### config.mk
export PLATFORM = ihp-sg13g2
export DESIGN_NAME = pattern_gen_sequencer_flat
export DESIGN_NICKNAME = d
export VERILOG_FILES = /design/src/rtl/pattern_gen_sequencer_if.sv /design/src/rtl/pattern_gen_sequencer.sv /design/src/flat_wrapper.sv
export SDC_FILE = /design/constraint.sdc
export NUM_CORES = 1
export LEC_CHECK = 0
export ABC_AREA = 1
export BUFFER_PORTS_ARGS = -buffer_cell sg13g2_buf_2
export CORE_MARGIN = 18
export CORE_UTILIZATION = 51
export DETAILED_ROUTE_END_ITERATION = 6
export PLACE_DENSITY = 0.81
export SYNTH_ARGS = -nofsm -noshare
export SYNTH_HDL_FRONTEND = slang
export SYNTH_SLANG_ARGS = --single-unit
### constraint.sdc
create_clock -name clk -period 2.21 [get_ports clk]
set_clock_uncertainty 0.05 [all_clocks]
set_input_delay 0 -clock clk [delete_from_list [all_inputs] [get_ports clk]]
set_output_delay 0 -clock clk [all_outputs]
set_load 0.02 [all_outputs]
### src/rtl/pattern_gen_sequencer_if.sv
// Pattern memory read port: strobe and address out, data back one cycle later.
interface pattern_gen_sequencer_if;
  logic       mem_rd_en;
  logic [7:0] mem_rd_addr;
  logic [7:0] mem_rd_data;

  modport master (output mem_rd_en, output mem_rd_addr, input mem_rd_data);
  modport slave  (input mem_rd_en, input mem_rd_addr, output mem_rd_data);
endinterface

### src/rtl/pattern_gen_sequencer.sv
// Plays bytes from a pattern memory onto gpio_out as fixed-width slices, each
// held for a programmable period, with one-byte prefetch for gapless playback.
module pattern_gen_sequencer (
  input  logic                            clk,
  input  logic                            rst_sync,
  input  logic [7:0]                      cfg_end_address_pat_gen,
  input  logic [1:0]                      cfg_num_gpio_sel_pat_gen,
  input  logic [2:0]                      cfg_timestep_sel_pat_gen,
  input  logic [4:0]                      cfg_stage1_count_sel_pat_gen,
  input  logic                            cfg_repeat_enable_pat_gen,
  input  logic                            cfg_enable_pat_gen,
  pattern_gen_sequencer_if.master         mem,
  output logic [7:0]                      gpio_out,
  output logic                            busy,
  output logic                            done
);

  typedef enum logic [1:0] {S_IDLE, S_FETCH, S_PLAY, S_DONE} state_t;

  state_t      r_state, w_state_nxt;
  logic [7:0]  r_end;
  logic [1:0]  r_sel;
  logic [2:0]  r_ts;
  logic [4:0]  r_s1;
  logic        r_rep;
  logic [11:0] r_cnt;
  logic [2:0]  r_slice;
  logic [7:0]  r_byte, r_nxt, r_raddr;
  logic        r_nxt_vld, r_pend, r_more;

  logic [12:0] w_period;
  logic [11:0] w_pm1;
  logic [2:0]  w_slices_m1;
  logic        w_period_end, w_byte_end, w_have, w_run, w_consume, w_issue;
  logic [7:0]  w_new;

  function automatic logic [7:0] f_slice(input logic [7:0] b, input logic [1:0] sel,
                                         input logic [2:0] k);
    logic [2:0] amt;
    logic [7:0] msk;
    amt = 3'({2'b00, k} << sel);
    msk = 8'hFF >> (4'd8 - (4'd1 << sel));
    return (b >> amt) & msk;
  endfunction

  assign w_period     = (13'(r_s1) + 13'd1) << r_ts;
  assign w_pm1        = 12'(w_period - 13'd1);
  assign w_slices_m1  = 3'b111 >> r_sel;
  assign w_period_end = (r_cnt == w_pm1);
  assign w_byte_end   = w_period_end && (r_slice == w_slices_m1);

  // At most one byte is ever in flight or buffered: r_pend and r_nxt_vld are exclusive.
  assign w_have    = r_pend | r_nxt_vld;
  assign w_new     = r_pend ? mem.mem_rd_data : r_nxt;
  assign w_run     = cfg_enable_pat_gen && (r_state == S_FETCH || r_state == S_PLAY);
  assign w_consume = w_run && ((r_state == S_FETCH && r_pend) ||
                               (r_state == S_PLAY && w_byte_end && w_have));
  assign w_issue   = w_run && r_more && (!w_have || w_consume);

  assign mem.mem_rd_en   = w_issue;
  assign mem.mem_rd_addr = r_raddr;
  assign busy            = (r_state == S_FETCH) || (r_state == S_PLAY);
  assign done            = (r_state == S_DONE);

  always_ff @(posedge clk or posedge rst_sync) begin
    if (rst_sync) r_state <= S_IDLE;
    else          r_state <= w_state_nxt;
  end

  always_comb begin
    w_state_nxt = r_state;
    case (r_state)
      S_IDLE:  if (cfg_enable_pat_gen) w_state_nxt = S_FETCH;
      S_FETCH: if (!cfg_enable_pat_gen) w_state_nxt = S_IDLE;
               else if (r_pend)         w_state_nxt = S_PLAY;
      S_PLAY:  if (!cfg_enable_pat_gen)       w_state_nxt = S_IDLE;
               else if (w_byte_end && !w_have) w_state_nxt = S_DONE;
      S_DONE:  if (!cfg_enable_pat_gen) w_state_nxt = S_IDLE;
      default: w_state_nxt = S_IDLE;
    endcase
  end

  always_ff @(posedge clk or posedge rst_sync) begin
    if (rst_sync) begin
      r_end     <= '0;
      r_sel     <= '0;
      r_ts      <= '0;
      r_s1      <= '0;
      r_rep     <= 1'b0;
      r_cnt     <= '0;
      r_slice   <= '0;
      r_byte    <= '0;
      r_nxt     <= '0;
      r_raddr   <= '0;
      r_nxt_vld <= 1'b0;
      r_pend    <= 1'b0;
      r_more    <= 1'b0;
      gpio_out  <= '0;
    end else begin
      r_pend <= w_issue;
      if (w_issue) begin
        if (r_raddr == r_end) begin
          r_raddr <= 8'd0;
          if (!r_rep) r_more <= 1'b0;
        end else begin
          r_raddr <= r_raddr + 8'd1;
        end
      end

      if (r_pend && !w_consume) begin
        r_nxt     <= mem.mem_rd_data;
        r_nxt_vld <= 1'b1;
      end else if (w_consume) begin
        r_nxt_vld <= 1'b0;
      end

      if (w_consume) begin
        r_byte   <= w_new;
        r_slice  <= 3'd0;
        r_cnt    <= 12'd0;
        gpio_out <= f_slice(w_new, r_sel, 3'd0);
      end else if (r_state == S_PLAY && w_period_end) begin
        r_cnt    <= 12'd0;
        r_slice  <= r_slice + 3'd1;
        gpio_out <= f_slice(r_byte, r_sel, r_slice + 3'd1);
      end else if (r_state == S_PLAY) begin
        r_cnt <= r_cnt + 12'd1;
      end

      if (r_state == S_IDLE && cfg_enable_pat_gen) begin
        r_end   <= cfg_end_address_pat_gen;
        r_sel   <= cfg_num_gpio_sel_pat_gen;
        r_ts    <= cfg_timestep_sel_pat_gen;
        r_s1    <= cfg_stage1_count_sel_pat_gen;
        r_rep   <= cfg_repeat_enable_pat_gen;
        r_more  <= 1'b1;
        r_raddr <= 8'd0;
      end

      // Leaving the run (abort or finish) drops output, counters and any read in flight.
      if (w_state_nxt == S_IDLE || w_state_nxt == S_DONE) begin
        gpio_out  <= '0;
        r_cnt     <= '0;
        r_slice   <= '0;
        r_pend    <= 1'b0;
        r_nxt_vld <= 1'b0;
        r_more    <= 1'b0;
        r_raddr   <= '0;
      end
    end
  end

endmodule

### src/flat_wrapper.sv
// flat-port wrapper written by rule: the top's interface ports become plain ports
module pattern_gen_sequencer_flat 
  (clk, rst_sync, cfg_end_address_pat_gen, cfg_num_gpio_sel_pat_gen, cfg_timestep_sel_pat_gen, cfg_stage1_count_sel_pat_gen, cfg_repeat_enable_pat_gen, cfg_enable_pat_gen, gpio_out, busy, done, mem_mem_rd_en, mem_mem_rd_addr, mem_mem_rd_data);
  pattern_gen_sequencer_if mem_i ();
  input  logic clk;
  input  logic rst_sync;
  input  logic [7:0] cfg_end_address_pat_gen;
  input  logic [1:0] cfg_num_gpio_sel_pat_gen;
  input  logic [2:0] cfg_timestep_sel_pat_gen;
  input  logic [4:0] cfg_stage1_count_sel_pat_gen;
  input  logic cfg_repeat_enable_pat_gen;
  input  logic cfg_enable_pat_gen;
  output logic [7:0] gpio_out;
  output logic busy;
  output logic done;
  output wire logic [$bits(mem_i.mem_rd_en)-1:0] mem_mem_rd_en;
  output wire logic [$bits(mem_i.mem_rd_addr)-1:0] mem_mem_rd_addr;
  input wire logic [$bits(mem_i.mem_rd_data)-1:0] mem_mem_rd_data;
  assign mem_mem_rd_en = mem_i.mem_rd_en;
  assign mem_mem_rd_addr = mem_i.mem_rd_addr;
  assign mem_i.mem_rd_data = mem_mem_rd_data;
  pattern_gen_sequencer u_core (.clk(clk), .rst_sync(rst_sync), .cfg_end_address_pat_gen(cfg_end_address_pat_gen), .cfg_num_gpio_sel_pat_gen(cfg_num_gpio_sel_pat_gen), .cfg_timestep_sel_pat_gen(cfg_timestep_sel_pat_gen), .cfg_stage1_count_sel_pat_gen(cfg_stage1_count_sel_pat_gen), .cfg_repeat_enable_pat_gen(cfg_repeat_enable_pat_gen), .cfg_enable_pat_gen(cfg_enable_pat_gen), .mem(mem_i), .gpio_out(gpio_out), .busy(busy), .done(done));
endmodule
### ihp-sg13g2_excerpts/config.mk
# From ihp-sg13g2/config.mk (excerpt)
# A value set with ?= is a default, which the design's own settings replace.
export DONT_USE_CELLS += \
sg13g2_lgcp_1 \
sg13g2_sighold \
sg13g2_slgcp_1 \
sg13g2_dfrbp_2
export IO_PLACER_V ?= Metal2
export IO_PLACER_H ?= Metal3
export MIN_ROUTING_LAYER    ?= Metal2
export MAX_ROUTING_LAYER    ?= Metal5
### ihp-sg13g2_excerpts/tech.lef
# From ihp-sg13g2/lef/sg13g2_tech.lef (excerpt)
LAYER Metal2
  TYPE ROUTING ;
  DIRECTION VERTICAL ;
  PITCH 0.48 ;
  WIDTH 0.20 ;
END Metal2
LAYER Metal3
  TYPE ROUTING ;
  DIRECTION HORIZONTAL ;
  PITCH 0.42 ;
  WIDTH 0.20 ;
END Metal3
LAYER Metal4
  TYPE ROUTING ;
  DIRECTION VERTICAL ;
  PITCH 0.48 ;
  WIDTH 0.20 ;
END Metal4
LAYER Metal5
  TYPE ROUTING ;
  DIRECTION HORIZONTAL ;
  PITCH 0.42 ;
  WIDTH 0.20 ;
END Metal5
# From ihp-sg13g2/lef/sg13g2_stdcell.lef (excerpt)
SITE CoreSite
  CLASS CORE ;
  SIZE 0.48 BY 3.78 ;
END CoreSite
### ihp-sg13g2_excerpts/setRC.tcl
# From ihp-sg13g2/setRC.tcl (excerpt)
# kohm/um and pF/um, for estimates until the routed wires are extracted.
set_layer_rc -layer Metal2 -resistance 2.53519E-03 -capacitance 1.69121E-04
set_layer_rc -layer Metal3 -resistance 1.54329E-03 -capacitance 1.82832E-04
set_layer_rc -layer Metal4 -resistance 6.31424E-04 -capacitance 1.66454E-04
set_layer_rc -layer Metal5 -resistance 6.84051E-04 -capacitance 8.57431E-05
set_wire_rc -signal -resistance 2.07259E-03 -capacitance 1.73072E-04
set_wire_rc -clock -resistance 2.48603E-03 -capacitance 1.44812E-04
### ihp-sg13g2_excerpts/cells.lib
/* Excerpt of the cell library that the flow read, with its values unchanged. It holds, for a
   selection of cell families, the type with the most instances after synthesis (run 1). It also
   covers part of the worst setup path after synthesis (run 1). Some of that path's arcs have their
   delay table, in full. The other tables are samples, cut to their first index points. Other cells,
   attributes and tables are omitted. */
/* ihp-sg13g2/lib/sg13g2_stdcell_typ_1p20V_25C.lib */
library (sg13g2_stdcell_typ_1p20V_25C) {
  delay_model : table_lookup;
  capacitive_load_unit (1,pf);
  leakage_power_unit : "1pW";
  time_unit : "1ns";
  voltage_unit : "1V";
  nom_temperature : 25;
  nom_voltage : 1.2;
  operating_conditions (sg13g2_stdcell_typ_1p20V_25C) {
    process : 1;
    temperature : 25;
    voltage : 1.2;
  }
  power_lut_template (POWER_7x7ds1) {
    variable_1 : input_transition_time;
    variable_2 : total_output_net_capacitance;
  }
  lu_table_template (TIMING_DELAY_7x7ds1) {
    variable_1 : input_net_transition;
    variable_2 : total_output_net_capacitance;
  }
  power_lut_template (passive_POWER_7x1ds1) {
    variable_1 : input_transition_time;
  }
  cell (sg13g2_buf_8) {
    area : 23.5872;
    pin (X) {
      direction : "output";
      function : "A";
      timing () {
        related_pin : "A";
        timing_sense : positive_unate;
        timing_type : combinational;
        cell_rise (TIMING_DELAY_7x7ds1) {
          index_1 ("0.0186, 0.0966, 0.174, 0.3294, 0.6408, 1.263, 2.5074");
          index_2 ("0.001, 0.1872, 0.312, 0.5184, 0.864, 1.44, 2.4");
          values ( \
            "0.0558704, 0.128711, 0.172578, 0.244419, 0.365035, 0.565099, 0.898737", \
            "0.0936785, 0.167695, 0.211413, 0.283443, 0.403843, 0.604508, 0.938082", \
            "0.118276, 0.194256, 0.23788, 0.309986, 0.430223, 0.630608, 0.964049", \
            "0.153844, 0.234287, 0.277558, 0.348997, 0.468887, 0.668695, 1.00243", \
            "0.202884, 0.292883, 0.335451, 0.406911, 0.526009, 0.725633, 1.05896", \
            "0.269509, 0.377137, 0.419155, 0.489546, 0.608051, 0.806617, 1.13888", \
            "0.359444, 0.487487, 0.536873, 0.606497, 0.725066, 0.923544, 1.25452" \
          );
        }
      }
    }
    pin (A) {
      direction : "input";
      capacitance : 0.00856578;
    }
  }
  cell (sg13g2_dfrbpq_1) {
    area : 48.9888;
    cell_leakage_power : 510.516;
    pin (Q) {
      direction : "output";
      function : "IQ";
    }
    pin (CLK) {
      direction : "input";
      capacitance : 0.00276968;
      internal_power () {
        rise_power (passive_POWER_7x1ds1) {
          index_1 ("0.0186, 0.0966, 0.174");
          values ( \
            "0.0110468, 0.0106605, 0.0106869" \
          );
        }
      }
    }
    pin (D) {
      direction : "input";
      capacitance : 0.00141962;
    }
    pin (RESET_B) {
      direction : "input";
      capacitance : 0.00508666;
    }
    ff (IQ,IQN) {
      clear : "RESET_B'";
      clocked_on : "CLK";
      next_state : "D";
    }
  }
  cell (sg13g2_inv_1) {
    area : 5.4432;
    cell_leakage_power : 63.0032;
    pin (Y) {
      direction : "output";
      function : "!(A)";
    }
    pin (A) {
      direction : "input";
      capacitance : 0.00286745;
    }
  }
  cell (sg13g2_nand2_1) {
    area : 7.2576;
    cell_leakage_power : 81.2456;
    pin (Y) {
      direction : "output";
      function : "!(A*B)";
      internal_power () {
        related_pin : "B";
        rise_power (POWER_7x7ds1) {
          index_1 ("0.0186, 0.0966");
          index_2 ("0.001, 0.0234");
          values ( \
            "0.00191815, 0.00206323", \
            "0.00176814, 0.00192937" \
          );
        }
      }
    }
    pin (A) {
      direction : "input";
      capacitance : 0.00288593;
    }
    pin (B) {
      direction : "input";
      capacitance : 0.00297812;
    }
  }
  cell (sg13g2_nand2_2) {
    area : 10.8864;
    pin (Y) {
      direction : "output";
      function : "!(A*B)";
      timing () {
        related_pin : "A";
        timing_sense : negative_unate;
        timing_type : combinational;
        cell_rise (TIMING_DELAY_7x7ds1) {
          index_1 ("0.0186, 0.0966, 0.174, 0.3294, 0.6408, 1.263, 2.5074");
          index_2 ("0.001, 0.0468, 0.078, 0.1296, 0.216, 0.36, 0.6");
          values ( \
            "0.0204448, 0.0866931, 0.130066, 0.201709, 0.321519, 0.521535, 0.854174", \
            "0.0389719, 0.129352, 0.17423, 0.246253, 0.366263, 0.566894, 0.898911", \
            "0.0479238, 0.162963, 0.213153, 0.287989, 0.408361, 0.608127, 0.94122", \
            "0.0586559, 0.215349, 0.278572, 0.365618, 0.493871, 0.696396, 1.0294", \
            "0.0700427, 0.290943, 0.376267, 0.490198, 0.644725, 0.866484, 1.20814", \
            "0.0791267, 0.387389, 0.510154, 0.665455, 0.870482, 1.14542, 1.53377", \
            "0.0791996, 0.503868, 0.678895, 0.90381, 1.19155, 1.56492, 2.05927" \
          );
        }
      }
    }
    pin (A) {
      direction : "input";
      capacitance : 0.00559162;
    }
    pin (B) {
      direction : "input";
      capacitance : 0.00571313;
    }
  }
  cell (sg13g2_nor2_1) {
    area : 7.2576;
    cell_leakage_power : 82.9235;
    pin (Y) {
      direction : "output";
      function : "!(A+B)";
    }
    pin (A) {
      direction : "input";
      capacitance : 0.00304068;
    }
    pin (B) {
      direction : "input";
      capacitance : 0.00291906;
    }
  }
}
Word-level counts from Yosys, hierarchy flattened
Cells that the tools add are included.
{ "totals": {"ff_bits": 71, "output_inout_bits": 19, "in_bits": 30} }
{ "classes": {"eq_ne": 8, "reduce_logical": 26, "bitwise_logic": 3, "muxes": 31, "add_sub_neg": 6, "n_shift": 8} }
{ "ops": {"columns": ["op", "count"], "rows": [
  ["2-to-1 mux 8 bit", 8],
  ["2-to-1 mux 12 bit", 4],
  ["bitwise AND 8 bit", 2],
  [">> shifter 8 x 3 -> 8 bit", 2],
  ["left shift 13 x 3 -> 12 bit", 1],
  ["adder 12 x 1 -> 12 bit (second input constant)", 1],
  ["== test 12 bit", 1],
  ["logical AND 1 bit", 12],
  ["2-to-1 mux 2 bit", 6],
  ["nonzero test 3 bit", 4],
  ["subtractor 12 x 1 -> 12 bit (second input constant)", 1],
  ["2-to-1 mux 1 bit", 9],
  ["2-to-1 mux 3 bit", 3],
  ["adder 8 x 1 -> 8 bit (second input constant)", 1],
  ["== test 8 bit", 1],
  ["case mux 2 bit (4 select lines)", 1],
  [">> shifter 8 x 4 -> 8 bit (first input constant)", 1],
  ["adder 5 x 1 -> 6 bit (second input constant)", 1],
  ["== test 2 bit (second input constant)", 3],
  ["logical NOT 2 bit", 2],
  ["logical OR 1 bit", 4],
  ["nonzero test 4 bit", 1],
  ["left shift 1 x 2 -> 4 bit (first input constant)", 1],
  ["subtractor 4 bit (first input constant)", 1],
  ["other kinds (10)", 11]
]} }

Logic depth before layout (Yosys ltp)
Gate-level depths: netlist (run 1).
{ "depth": {"ltp_word": 14, "ltp_mapped": 31} }

Least setup slack after synthesis (run 1)
No wires, ideal clock.
{ "synth_path": {"kind": "reg-to-reg", "from": "reg u_core.r_s1[0]", "to": "reg u_core.r_nxt[0]", "path_stages_with_launch": 23, "setup_slack_ns": -0.140, "setup_time_ns": 0.122, "synth_period_minus_slack_ns": 2.350, "arrival_ns": 2.179, "required_ns": 2.038, "cell_sequence": "dfrbpq_1 > buf_8 > nand2_2 > nor2b_2 > nand3_1 > nor2_2 > nor2_2 > nand2_2 > nand3_1 > nand2_2 > nand3_1 > nor3_2 > nand4_1 > xnor2_1 > nor2b_2 > nand4_1 > nand2_2 > buf_8 > nand2_2 > buf_8 > nand2_1 > buf_8 > mux2_1"} }
{ "synth_between": {"elab_chain_len": 11} }
{ "synth_rtl": {"columns": ["element", "line", "source"], "rows": [
  ["start: declaration", "pattern_gen_sequencer.sv:24", "logic [4:0] r_s1;"],
  ["start signal: assignment", "pattern_gen_sequencer.sv:134", "r_s1 <= cfg_stage1_count_sel_pat_gen;"],
  ["adder 5 x 1 -> 6 bit", "pattern_gen_sequencer.sv:46", "assign w_period = (13'(r_s1) + 13'd1) << r_ts;"],
  ["left shift 13 x 3 -> 12 bit", "pattern_gen_sequencer.sv:46", null],
  ["subtractor 12 x 1 -> 12 bit", "pattern_gen_sequencer.sv:47", "assign w_pm1 = 12'(w_period - 13'd1);"],
  ["== test 12 bit", "pattern_gen_sequencer.sv:49", "assign w_period_end = (r_cnt == w_pm1);"],
  ["logical AND 1 bit", "pattern_gen_sequencer.sv:50", "assign w_byte_end = w_period_end && (r_slice == w_slices_m1);"],
  ["logical AND 1 bit (2 in series)", "pattern_gen_sequencer.sv:57", "(r_state == S_PLAY && w_byte_end && w_have));"],
  ["logical OR 1 bit", "pattern_gen_sequencer.sv:56", "assign w_consume = w_run && ((r_state == S_FETCH && r_pend) ||"],
  ["logical AND 1 bit", "pattern_gen_sequencer.sv:56", null],
  ["logical NOT 1 bit", "pattern_gen_sequencer.sv:110", "if (r_pend && !w_consume) begin"],
  ["logical AND 1 bit", "pattern_gen_sequencer.sv:110", null],
  ["end signal: assignment", "pattern_gen_sequencer.sv:111", "r_nxt <= mem.mem_rd_data;"],
  ["end: declaration", "pattern_gen_sequencer.sv:28", "logic [7:0] r_byte, r_nxt, r_raddr;"]
]} }
Every way passes these cells.
A chain may end at the register's enable or synchronous reset.

Final worst setup path (run 1)
{ "layout_path": {"from": "reg u_core.r_s1[0]", "to": "reg u_core.gpio_out[5]"} }
{ "layout_between": {"elab_chain_len": 12, "elab_cells_between_ends": 20, "classes_between": "add/sub: 2; eq/ne: 2; shift: 1; mux: 5; reduce/logical: 10"} }
{ "layout_rtl": {"columns": ["element", "line", "source"], "rows": [
  ["adder 5 x 1 -> 6 bit (*)", "pattern_gen_sequencer.sv:46", null],
  ["left shift 13 x 3 -> 12 bit (*)", "pattern_gen_sequencer.sv:46", null],
  ["subtractor 12 x 1 -> 12 bit (*)", "pattern_gen_sequencer.sv:47", null],
  ["== test 12 bit (*)", "pattern_gen_sequencer.sv:49", null],
  ["logical AND 1 bit", "pattern_gen_sequencer.sv:50", null],
  ["logical AND 1 bit", "pattern_gen_sequencer.sv:77", "else if (w_byte_end && !w_have) w_state_nxt = S_DONE;"],
  ["2-to-1 mux 2 bit", "pattern_gen_sequencer.sv:77", null],
  ["2-to-1 mux 2 bit", "pattern_gen_sequencer.sv:76", "S_PLAY: if (!cfg_enable_pat_gen) w_state_nxt = S_IDLE;"],
  ["case mux 2 bit (4 select lines)", "pattern_gen_sequencer.sv:72", "case (r_state)"],
  ["== test 2 bit / logical NOT 2 bit (equally long branches)", "pattern_gen_sequencer.sv:141", "if (w_state_nxt == S_IDLE || w_state_nxt == S_DONE) begin"],
  ["logical OR 1 bit", "pattern_gen_sequencer.sv:141", null],
  ["nonzero test 3 bit (no line) / 2-to-1 mux 8 bit (equally long branches)", null, null],
  ["end signal: assignment", "pattern_gen_sequencer.sv:121", "gpio_out <= f_slice(w_new, r_sel, 3'd0);"],
  ["end signal: assignment", "pattern_gen_sequencer.sv:125", "gpio_out <= f_slice(r_byte, r_sel, r_slice + 3'd1);"],
  ["end: declaration", "pattern_gen_sequencer.sv:13", "output logic [7:0] gpio_out,"]
]} }
Mark *: on every way between the ends. The rest lies on a longest branch, timed or not.

The excerpt's cells in the synthesized netlist (run 1)
{ "synth_cells_by_type": {"columns": ["cell", "count", "area_um2"], "rows": [
  ["nand2_1", 153, 1110.4],
  ["dfrbpq_1", 71, 3478.2],
  ["inv_1", 57, 310.3],
  ["nor2_1", 51, 370.1],
  ["nand2_2", 19, 206.8],
  ["buf_8", 7, 165.1],
  ["types not in the excerpt (25)", 247, 2777.8],
  ["all cells", 605, 8418.8]
]} }

Cell delays on the worst setup path before layout (run 1)
No wires, ideal clock.
{ "synth_launch": {"kind": "reg-to-reg", "launch_clock_arrival_ns": 0.0000} }
{ "synth_arcs": {"columns": ["cell", "pins", "edge_in_out", "input_slew_ns", "load_cap_pF", "arc_delay_ns", "t_out_ns"], "rows": [
  ["dfrbpq_1", "CLK->Q", "rise->rise", 0.0000, 0.0087, 0.1698, 0.1698],
  ["buf_8", "A->X", "rise->rise", 0.0467, 0.0239, 0.0785, 0.2483],
  ["nand2_2", "A->Y", "rise->fall", 0.0267, 0.0106, 0.0514, 0.2997],
  ["nor2b_2", "A->Y", "fall->rise", 0.0490, 0.0086, 0.0623, 0.3620],
  ["nand3_1", "A->Y", "rise->fall", 0.0584, 0.0141, 0.1399, 0.5019],
  ["nor2_2", "B->Y", "fall->rise", 0.1411, 0.0087, 0.0891, 0.5911],
  ["nor2_2", "B->Y", "rise->fall", 0.0739, 0.0077, 0.0458, 0.6369],
  ["nand2_2", "B->Y", "fall->rise", 0.0298, 0.0056, 0.0350, 0.6719],
  ["nand3_1", "A->Y", "rise->fall", 0.0307, 0.0055, 0.0756, 0.7475],
  ["nand2_2", "A->Y", "fall->rise", 0.0727, 0.0060, 0.0424, 0.7899],
  ["nand3_1", "C->Y", "rise->fall", 0.0343, 0.0140, 0.1416, 0.9315],
  ["nor3_2", "C->Y", "fall->rise", 0.1389, 0.0115, 0.1283, 1.0598],
  ["nand4_1", "A->Y", "rise->fall", 0.1233, 0.0108, 0.1736, 1.2334],
  ["xnor2_1", "B->Y", "fall->rise", 0.1639, 0.0027, 0.1028, 1.3362],
  ["nor2b_2", "B_N->Y", "rise->rise", 0.0774, 0.0088, 0.1302, 1.4663],
  ["nand4_1", "A->Y", "rise->fall", 0.0563, 0.0083, 0.1296, 1.5960],
  ["nand2_2", "A->Y", "fall->rise", 0.1330, 0.0087, 0.0603, 1.6563],
  ["buf_8", "A->X", "rise->rise", 0.0486, 0.0348, 0.0837, 1.7400],
  ["nand2_2", "A->Y", "rise->fall", 0.0320, 0.0113, 0.0547, 1.7947],
  ["buf_8", "A->X", "fall->fall", 0.0522, 0.0340, 0.0908, 1.8855],
  ["nand2_1", "A->Y", "fall->rise", 0.0293, 0.0087, 0.0487, 1.9342],
  ["buf_8", "A->X", "rise->rise", 0.0716, 0.0408, 0.0973, 2.0315],
  ["mux2_1", "S->X", "rise->fall", 0.0358, 0.0014, 0.1472, 2.1787]
]} }
{ "synth_path_end": {"arrival_ns": 2.1787, "required_ns": 2.0383, "setup_slack_ns": -0.1404} }

==> qor.csv, run 1 <==
metric,value,unit
status,finished with violations,
failing checks,"max-fanout violations, negative setup slack",
sequential fraction of the synthesis area,0.4131,
Final nets,848,
CTS H-tree depth,4,
Max stage delay on crit path,210,ps
worst reg2reg setup slack,-370,ps
Fmax,387.9,MHz
# DRC,0,
Synth top area share,0.4131,
CTS tree,done,
layout cell share with drive strength beyond 1,0.2230,
Pwr Density,385.3,nW/um2
Crit. End Element,flop,
"most common cell after layout, fill and taps aside",nand2_1,
dpl cells,743,
Via-to-Cell Ratio,5.806,
Layout fillers,733,
Max Root-Sink Buffers,2,
hpwl dp,12.07,mm
CP bufs+invs,6,
aggregate global routing overflow,0,
antenna violations before repair,0,
clock-pin slew on the worst setup and hold paths,30,ps
Worst R2R Path Depth,26,
synthesized area per cell,13.92,um2
"Worst Path Class, Setup",reg2reg,
Main synth FF type,dfrbpq_1,
final setup fails,52,
Die Height,164.5,um
first-pass GRT wire length,28.83,mm
Die Wd,164.5,um
Setup TNS,-14820,ps
DRT Wirelength,17.77,mm
gpl congestion,0.5335,
clock insertion delay at the later pin of the skew report,330,ps
crit-path leading delay family,simple AND/OR/NAND/NOR gates,
worst hold endpoint,u_core.r_sel[0]$_DFFE_PP0P_,
diode count,0,
Yosys reg bits,71,
Buffers on Ports,48,
"Core Util, Final",0.6864,
Clock Sinks,71,
vias in the first global route,4633,
"commonest cells after routing, fill and taps aside","nand2_1, buf_1, dfrbpq_1",
minimum clock period,2578,ps
vias,4790,
Crit path top cell by count,nand3_1,
Hold/Removal Path Class,in2reg,
maxcap violations,0,
peak supply drop,0.008298,V
count of different cell masters after synthesis,31,
pre-CTS setup slack,-307.1,ps
"Slew Viols, Final",0,
ranking of synthesized cells by area,"dfrbpq_1, nand2_1, nand3_1",
Tcrit/Tclk final,1.166,
RSZ-0062 raised after global routing,yes,
wire length per cell,21.54,um
synthesized cell area,8419,um2
"Design Area, Final",10970,um2
"Arr. time, crit path",2740,ps
Inserted Clock Buffers,17,
# IOs,49,
worst r2r dst,u_core.gpio_out[5]$_DFFE_PP0P_,
Syn Inst Count,605,
FP Rows,33,
Final Hold Viols,0,
Critical Path Start Type,flop,
Post-Layout Cell Count,825,
crit path max fanout,8,
die area,27050,um2
initial DRC count,421,
Initial Utilization,0.5266,
synth-to-layout area growth,30.34,%
RR Startpoint,u_core.r_s1[0]$_DFFE_PP0P_,
HP Start,cfg_num_gpio_sel_pat_gen[0],
worst hold stages,4,
final worst slack,-367.9,ps
post-synth net total,635,
drt first pass iters,5,
Leakage Power,401.8,nW
max-fanout violation count,1,
Area after DPL,9524,um2
number of nets still failing antenna checks after routing,0,
largest net degree at the start of global routing,17,
Worst path slowest cell,dfrbpq_2,
Core Area,15990,um2
cell taking the most area after synthesis,dfrbpq_1,
Root Buffer,buf_4,
Least-Margin Pin Slew,578.7,ps
GRT Total Usage,0.09211,
Yosys warning total,1,
Slew HR,0.7692,
Tapcells,0,
"Req. time, crit path",2370,ps
-- synthesized netlist by cell type, drive strengths merged, types with 6 or more instances --
cell / instances
o21ai: 28
xor2: 7
nand4: 14
xnor2: 29
nor2: 55
nand3: 61
mux2: 28
nand2b: 7
nor3: 12
nor2b: 6
inv: 62
buf: 26
dfrbpq: 71
a21oi: 18
nand2: 172
-- area by class of cell --
class	instances	area, um2	share of cell area
clock buffer	17	391.9	0.03571
inverter	62	381.0	0.03472
clock inverter	9	48.99	0.004464
timing repair buffer	220	2223	0.2025
multi-input combinational	446	4445	0.4051
sequential	71	3484	0.3175
-- routing by layer --
metal   wire length, um  up-vias  global-route usage
Metal4             1071        0            0.001700
Metal1                -     2433                   -
Metal2             9787     2145              0.2504
Metal5                0        -                   0
Metal3             6911      212              0.1304
-- sequential cells by signal, summed over array words and instances (netlist names) --
| signal | count |
|---|---|
| u_core.r_nxt_vld | 1 |
| u_core.r_ts | 3 |
| u_core.r_more | 1 |
| u_core.mem.mem_rd_addr | 8 |
| u_core.r_slice | 3 |
| u_core.r_sel | 2 |
| u_core.r_pend | 1 |
| u_core.r_end | 8 |
| u_core.r_s1 | 5 |
| u_core.gpio_out | 8 |
| u_core.r_state | 2 |
| u_core.r_rep | 1 |
| u_core.r_nxt | 8 |
| u_core.r_cnt | 12 |
| u_core.r_byte | 8 |
-- power by group --
group | total (mW) | switching, mW | internal (mW)
Sequential | 2.15 | 0.110 | 2.04
Clock | 0.926 | 0.369 | 0.557
Combinational | 1.15 | 0.603 | 0.552
-- worst register-to-register path: stages, from the launching register on --
cell and delay [ps]:
dfrbpq_2 210, nand2_2 70, nor2b_2 80, nand3_1 90, buf_4 100, nand2_2 40
nand2_1 50, nand3_1 50, nand3_1 100, nand2_1 80, nand3_1 120, nor3_2 130
buf_2 110, nand2_2 70, nand2b_1 50, nand2_1 60, xnor2_1 110, nor2_2 90
buf_1 80, buf_1 70, nand2_1 90, nor2_1 130, inv_1 100, nand3_1 110
buf_8 110, nand3_1 100, nand2_2 40
-- logic make-up after synthesis --
family | Yosys count | synth area share
xor gates and xnor gates | 36 | 0.06207
buffers and inverters | 88 | 0.08211
AOI/OAI and AO/OA | 49 | 0.05539
DFF | 71 | 0.4131
and+or+nand+nor | 333 | 0.3269
muxes | 28 | 0.06034
-- worst max path at each step --
stage	slack, ps	to	depth (start not counted)	from
after floorplan	-120	u_core.r_nxt[0]$_DFFE_PP0P_	22	u_core.r_s1[0]$_DFFE_PP0P_
after global placement	-200	u_core.gpio_out[5]$_DFFE_PP0P_	24	u_core.r_s1[1]$_DFFE_PP0P_
after detailed placement	-310	u_core.r_cnt[11]$_DFFE_PP0P_	25	u_core.r_s1[1]$_DFFE_PP0P_
after CTS	-230	u_core.r_slice[2]$_DFFE_PP0P_	24	u_core.r_s1[0]$_DFFE_PP0P_
after global routing	-610	u_core.gpio_out[1]$_DFFE_PP0P_	26	u_core.r_s1[0]$_DFFE_PP0P_
final	-370	u_core.gpio_out[5]$_DFFE_PP0P_	26	u_core.r_s1[0]$_DFFE_PP0P_
-- per-stage QoR --
stage / hold slack, ps / power, mW
floorplan: 49.39 / 2.861
global placement: 114.5 / 3.111
detailed placement: 118.9 / 3.158
CTS: 145.2 / 4.168
global route: 137.9 / 4.444
finish: 163.1 / 4.228
-- what timing repair did --
| item | in CTS | in global routing |
|---|---|---|
| setup buffers | 45 | 7 |
| resized for setup | 38 | 30 |
| endpoints found under the hold margin | 33 | 0 |
| pin swaps | 25 | 17 |
| hold buffers | 29 | 0 |
| setup endpoints to repair | 51 | 52 |
Note: power is estimated with default switching activity, not from simulation.
==> inputs of run 2 (changes only) <==
--- a/config.mk
+++ b/config.mk
@@ -6,11 +6,11 @@
 export NUM_CORES = 1
 export LEC_CHECK = 0
 export ABC_AREA = 1
-export BUFFER_PORTS_ARGS = -buffer_cell sg13g2_buf_2
 export CORE_MARGIN = 18
 export CORE_UTILIZATION = 51
 export DETAILED_ROUTE_END_ITERATION = 6
-export PLACE_DENSITY = 0.81
+export DONT_BUFFER_PORTS = 1
+export PLACE_DENSITY = 0.71
 export SYNTH_ARGS = -nofsm -noshare
 export SYNTH_HDL_FRONTEND = slang
 export SYNTH_SLANG_ARGS = --single-unit
==> qor.csv, run 2 (same netlist as run 1, synthesis figures left out) <==
metric,value,unit,change
RR Startpoint,u_core.r_s1[1]$_DFFE_PP0P_,,was u_core.r_s1[0]$_DFFE_PP0P_
CTS H-tree depth,4,,unchanged
Die Wd,164.5,um,unchanged
antenna violations before repair,0,,unchanged
minimum clock period,2576,ps,was 2578 ps
Leakage Power,413.3,nW,was 401.8 nW
Clock Sinks,71,,unchanged
Least-Margin Pin Slew,404.2,ps,was 578.7 ps
final worst slack,-365.7,ps,was -367.9 ps
synth-to-layout area growth,24.81,%,was 30.34%
clock insertion delay at the later pin of the skew report,330,ps,about the same
number of nets still failing antenna checks after routing,0,,unchanged
max reg flops,12,,unchanged
worst hold endpoint,u_core.gpio_out[0]$_DFFE_PP0P_,,was u_core.r_sel[0]$_DFFE_PP0P_
RSZ-0062 raised after global routing,yes,,unchanged
Final nets,798,,was 848
Tcrit/Tclk final,1.165,,was 1.166
post-route Metal2 wirelength,9.251,mm,was 9.787 mm
GRT Total Usage,0.08623,,was 0.09211
initial DRC count,294,,was 421
crit path max fanout,4,,was 8
Pwr Density,398.0,nW/um2,was 385.3 nW/um2
worst r2r dst,u_core.mem.mem_rd_addr[2]$_DFFE_PP0P_,,was u_core.gpio_out[5]$_DFFE_PP0P_
"Worst Path Class, Setup",reg2out,,was reg2reg
Metal3 wire length,6.988,mm,was 6.911 mm
Core Area,15990,um2,unchanged
"Arr. time, crit path",2530,ps,was 2740 ps
maxcap violations,0,,unchanged
max-fanout violation count,1,,unchanged
Tapcells,0,,unchanged
diode count,0,,unchanged
Worst R2R Path Depth,26,,unchanged
Setup TNS,-13130,ps,was -14820 ps
"most common cell after layout, fill and taps aside",nand2_1,,unchanged
Critical Path Start Type,flop,,unchanged
Inserted Clock Buffers,17,,unchanged
status,finished with violations,,unchanged
largest reg by FF count,u_core.r_cnt,,unchanged
Root Buffer,buf_4,,unchanged
Max Root-Sink Buffers,2,,unchanged
vias,4455,,was 4790
largest net degree at the start of global routing,17,,unchanged
failing checks,"max-fanout violations, negative setup slack",,unchanged
HP Start,cfg_enable_pat_gen,,was cfg_num_gpio_sel_pat_gen[0]
# DRC,0,,unchanged
Buffers on Ports,0,,was 48
Crit. End Element,output port,,was flop
Max stage delay on crit path,200,ps,was 210 ps
"commonest cells after routing, fill and taps aside","nand2_1, buf_1, dfrbpq_1",,unchanged
Fmax,388.2,MHz,was 387.9 MHz
Initial Utilization,0.5266,,unchanged
CTS tree,done,,unchanged
wire length per cell,21.66,um,was 21.54 um
clock-pin slew on the worst setup and hold paths,40,ps,was 30 ps
Die Height,164.5,um,unchanged
peak supply drop,0.004194,V,was 0.008298 V
worst hold stages,6,,was 4
die area,27050,um2,unchanged
final setup fails,51,,was 52
Via-to-Cell Ratio,5.748,,was 5.806
"Slew Viols, Final",0,,unchanged
Metal4 Routed Length,547,um,was 1.071 mm
first-pass GRT wire length,27.16,mm,was 28.83 mm
gpl congestion,0.5333,,was 0.5335
pre-CTS setup slack,-373.8,ps,was -307.1 ps
crit-path leading delay family,simple AND/OR/NAND/NOR gates,,unchanged
layout cell share with drive strength beyond 1,0.1703,,was 0.2230
worst reg2reg setup slack,-360,ps,was -370 ps
# IOs,49,,unchanged
vias in the first global route,4422,,was 4633
Max Used Layer,Metal4,,unchanged
Final Hold Viols,0,,unchanged
Slew HR,0.8388,,was 0.7692
Hold/Removal Path Class,in2reg,,unchanged
DRT Wirelength,16.79,mm,was 17.77 mm
CP bufs+invs,10,,was 6
Worst path slowest cell,dfrbpq_2,,unchanged
drt first pass iters,5,,unchanged
aggregate global routing overflow,0,,unchanged
"Req. time, crit path",2160,ps,was 2370 ps
hpwl dp,12.04,mm,was 12.07 mm
FP Rows,33,,unchanged
run 2: cell count changes in the layout (fill, tap and decap cells not counted), sizes merged:
cell and change:
buf -50
run 2: worst min-delay path, stage by stage:
cell and delay (ps):
nand3_1 30, buf_4 110, inv_4 30, buf_2 70, nand3_1 60, nand2_2 40
run 2: what timing repair did:
action	CTS	global route
setup buffers	17	15
gates resized for setup	33	38
setup endpoints to repair	52	52
pin swaps	17	31
hold buffers	29	0
cloned	0	0
hold endpoints to repair	48	0
run 2: power by group:
group          internal, mW  total, mW  switching (mW)
Clock                 0.556      0.920           0.363
Combinational         0.525       1.10           0.577
Sequential             2.04       2.16           0.123
run 2: cell type report:
cell class              instances  area, um2
fillers                       807       5479
multi-input cells             446       4418
flip-flops and latches         71       3482
repair buffers                170       1778
clock buffers                  17      391.9
inverters                      62      388.3
clock inverters                 9      48.99
run 2: worst max path at each step:
stage | start | slack (ps) | to | cells past startpoint
3_5_place_dp | u_core.r_s1[0]$_DFFE_PP0P_ | -370 | u_core.mem.mem_rd_addr[2]$_DFFE_PP0P_ | 19
6_report | u_core.r_s1[1]$_DFFE_PP0P_ | -370 | mem_mem_rd_en | 26
4_1_cts | u_core.r_s1[0]$_DFFE_PP0P_ | -350 | mem_mem_rd_en | 22
3_3_place_gp | u_core.r_s1[0]$_DFFE_PP0P_ | -240 | u_core.gpio_out[0]$_DFFE_PP0P_ | 19
5_1_grt | u_core.r_s1[1]$_DFFE_PP0P_ | -590 | mem_mem_rd_en | 26
2_1_floorplan | u_core.r_s1[0]$_DFFE_PP0P_ | -120 | u_core.r_nxt[0]$_DFFE_PP0P_ | 22
run 2: layer usage:
metal / global-route usage / up-vias
Metal1: - / 2336
Metal2: 0.2264 / 2007
Metal3: 0.1284 / 112
Metal4: 0.001360 / 0
Metal5: 0 / -
run 2: per-stage QoR:
step / std cells / util / area [um2] / hold WS, ps / total power, mW
after floorplan: 605 / - / 8470 / 49.39 / 2.861
after global placement: 696 / 0.5671 / 9067 / 51.83 / 3.081
after detailed placement: 696 / 0.5671 / 9067 / 54.13 / 3.118
after CTS: 765 / 0.6426 / 10270 / 13.76 / 4.117
after global routing: 775 / 0.6572 / 10510 / 16.66 / 4.392
final: 775 / 0.6572 / 10510 / 8.386 / 4.182
==> inputs of run 3 (changes only) <==
==> constraint.sdc (replaced) <==
create_clock -name clk -period 2.21 [get_ports clk]
set_clock_uncertainty 0.05 [all_clocks]
set_input_delay 0 -clock clk [delete_from_list [all_inputs] [get_ports clk]]
set_output_delay 0 -clock clk [all_outputs]
set_load 0.05 [all_outputs]
==> qor.csv, run 3 (same netlist as run 1, synthesis figures left out) <==
metric,value,unit,change
peak supply drop,0.005566,V,was 0.004194 V
synth-to-layout area growth,26.19,%,was 24.81%
maxcap violations,0,,unchanged
Via-to-Cell Ratio,5.598,,was 5.748
Root Buffer,buf_4,,unchanged
status,finished with violations,,unchanged
number of nets still failing antenna checks after routing,0,,unchanged
Tcrit/Tclk final,1.161,,was 1.165
Final Hold Viols,0,,unchanged
combinational power share,0.262,,was 0.264
CTS tree,done,,unchanged
first-pass GRT wire length,26.49,mm,was 27.16 mm
initial DRC count,221,,was 294
Slew HR,0.7543,,was 0.8388
worst hold stages,6,,unchanged
"most common cell after layout, fill and taps aside",nand2_1,,unchanged
Inserted Clock Buffers,17,,unchanged
RSZ-0062 raised after global routing,yes,,unchanged
HP Start,cfg_enable_pat_gen,,unchanged
Critical Path Start Type,flop,,unchanged
Worst R2R Path Depth,24,,was 26
Max Root-Sink Buffers,2,,unchanged
Area after DPL,9112,um2,was 9067 um2
hpwl dp,11.81,mm,was 12.04 mm
Fmax,389.7,MHz,was 388.2 MHz
clock insertion delay at the later pin of the skew report,330,ps,about the same
"Req. time, crit path",2160,ps,about the same
Initial Utilization,0.5266,,unchanged
share of power burned in registers,0.517,,was 0.516
Clock Sinks,71,,unchanged
net switching power,1.079,mW,was 1.064 mW
clock-pin slew on the worst setup and hold paths,30,ps,was 40 ps
largest net degree at the start of global routing,17,,unchanged
diode count,0,,unchanged
worst r2r dst,u_core.r_cnt[10]$_DFFE_PP0P_,,was u_core.mem.mem_rd_addr[2]$_DFFE_PP0P_
"Slew Viols, Final",0,,unchanged
failing checks,"max-fanout violations, negative setup slack",,unchanged
Die Height,164.5,um,unchanged
"Design Area, Final",10620,um2,was 10510 um2
max reg flops,12,,unchanged
"Arr. time, crit path",2520,ps,was 2530 ps
sw frac,0.2570,,was 0.2543
Internal Power,3.118,mW,about the same
pre-CTS setup slack,-411.6,ps,was -373.8 ps
CTS H-tree depth,4,,unchanged
vias in the first global route,4381,,was 4422
drt first pass iters,5,,unchanged
final worst slack,-355.8,ps,was -365.7 ps
crit path max fanout,4,,unchanged
clock network power share,0.222,,was 0.220
Hold/Removal Path Class,in2reg,,unchanged
wire length per cell,20.84,um,was 21.66 um
largest reg by FF count,u_core.r_cnt,,unchanged
minimum clock period,2566,ps,was 2576 ps
Tapcells,0,,unchanged
Core Area,15990,um2,unchanged
Pwr Density,395.1,nW/um2,was 398.0 nW/um2
GRT Total Usage,0.08482,,was 0.08623
Die Wd,164.5,um,unchanged
Buffers on Ports,0,,unchanged
# DRC,0,,unchanged
Leakage Power,409.0,nW,was 413.3 nW
"Worst Path Class, Setup",reg2out,,unchanged
worst reg2reg setup slack,-340,ps,was -360 ps
# IOs,49,,unchanged
vias,4372,,was 4455
antenna violations before repair,0,,unchanged
aggregate global routing overflow,0,,unchanged
gpl congestion,0.5333,,unchanged
FP Rows,33,,unchanged
worst hold endpoint,u_core.r_cnt[1]$_DFFE_PP0P_,,was u_core.gpio_out[0]$_DFFE_PP0P_
die area,27050,um2,unchanged
layout cell share with drive strength beyond 1,0.1741,,was 0.1703
Crit. End Element,output port,,unchanged
max-fanout violation count,1,,unchanged
DRT Wirelength,16.28,mm,was 16.79 mm
"commonest cells after routing, fill and taps aside","nand2_1, buf_1, dfrbpq_1",,unchanged
final setup fails,51,,unchanged
RR Startpoint,u_core.r_s1[0]$_DFFE_PP0P_,,was u_core.r_s1[1]$_DFFE_PP0P_
Setup TNS,-14880,ps,was -13130 ps
"Core Util, Final",0.6645,,was 0.6572
Least-Margin Pin Slew,616.1,ps,was 404.2 ps
Final nets,804,,was 798
## run 3: what timing repair did
| item | CTS | global route |
|---|---|---|
| setup endpoints to repair | 52 | 52 |
| gates resized for setup | 43 | 23 |
| setup buffers | 27 | 3 |
| pin swaps | 24 | 30 |
| hold endpoints to repair | 47 | 0 |
| gates cloned | 0 | 0 |
| hold buffers | 29 | 0 |
## run 3: final cells by class
class | instances | area, um2
Fill cell | 798 | 5363
Multi-Input combinational cell | 446 | 4420
Sequential cell | 71 | 3484
Timing Repair Buffer | 176 | 1903
Clock buffer | 17 | 391.9
Inverter | 62 | 375.6
Clock inverter | 9 | 48.99
## run 3: power by group through the flow
| stage | registers (mW) | clock network [mW] | logic (mW) |
|---|---|---|---|
| finish | 2.17 | 0.930 | 1.10 |
| global route | 2.19 | 0.997 | 1.23 |
| CTS | 2.17 | 0.944 | 1.05 |
| detailed placement | 2.18 | 0 | 0.951 |
| global placement | 2.17 | 0 | 0.929 |
| floorplan | 2.15 | 0 | 0.734 |
## run 3: worst max-delay path by stage
stage | start | end | slack, ps | cells after the start
global route | u_core.r_s1[0]$_DFFE_PP0P_ | mem_mem_rd_en | -590 | 28
detailed placement | u_core.r_s1[1]$_DFFE_PP0P_ | u_core.gpio_out[1]$_DFFE_PP0P_ | -410 | 20
CTS | u_core.r_s1[0]$_DFFE_PP0P_ | mem_mem_rd_en | -340 | 22
finish | u_core.r_s1[0]$_DFFE_PP0P_ | mem_mem_rd_en | -360 | 22
global placement | u_core.r_s1[1]$_DFFE_PP0P_ | u_core.gpio_out[1]$_DFFE_PP0P_ | -320 | 20
floorplan | u_core.r_s1[0]$_DFFE_PP0P_ | u_core.r_nxt[0]$_DFFE_PP0P_ | -120 | 22
## run 3: critical path: stages, from the launching register on
cell and delay, ps:
dfrbpq_2 200, nand2_2 70, nor2b_2 80, nand3_1 100, buf_4 100, nor2_2 70, nor2_2 50, nand2_2 40
nand3_1 110, nand2_2 50, nand3_1 120, nor3_2 110, nand4_1 190, xnor2_1 130, nor2b_2 150, nand4_1 130
buf_1 100, nand3_1 40, nand2_1 80, buf_2 100, inv_4 30, buf_8 70, buf_16 70
## run 3: routing by layer
| metal | track usage | up-vias | wire (um) |
|---|---|---|---|
| Metal5 | 0 | - | 0 |
| Metal3 | 0.1287 | 116 | 6811 |
| Metal1 | - | 2344 | - |
| Metal2 | 0.2203 | 1912 | 8912 |
| Metal4 | 0.0006799 | 0 | 554 |
## run 3: through the flow
stage / power (mW) / hold slack, ps / std cells
6_report: 4.198 / 40.17 / 781
5_1_grt: 4.411 / 35.63 / 781
4_1_cts: 4.156 / 9.159 / 778
3_5_place_dp: 3.128 / 55.01 / 700
3_3_place_gp: 3.098 / 51.75 / 700
2_1_floorplan: 2.888 / 49.39 / 605
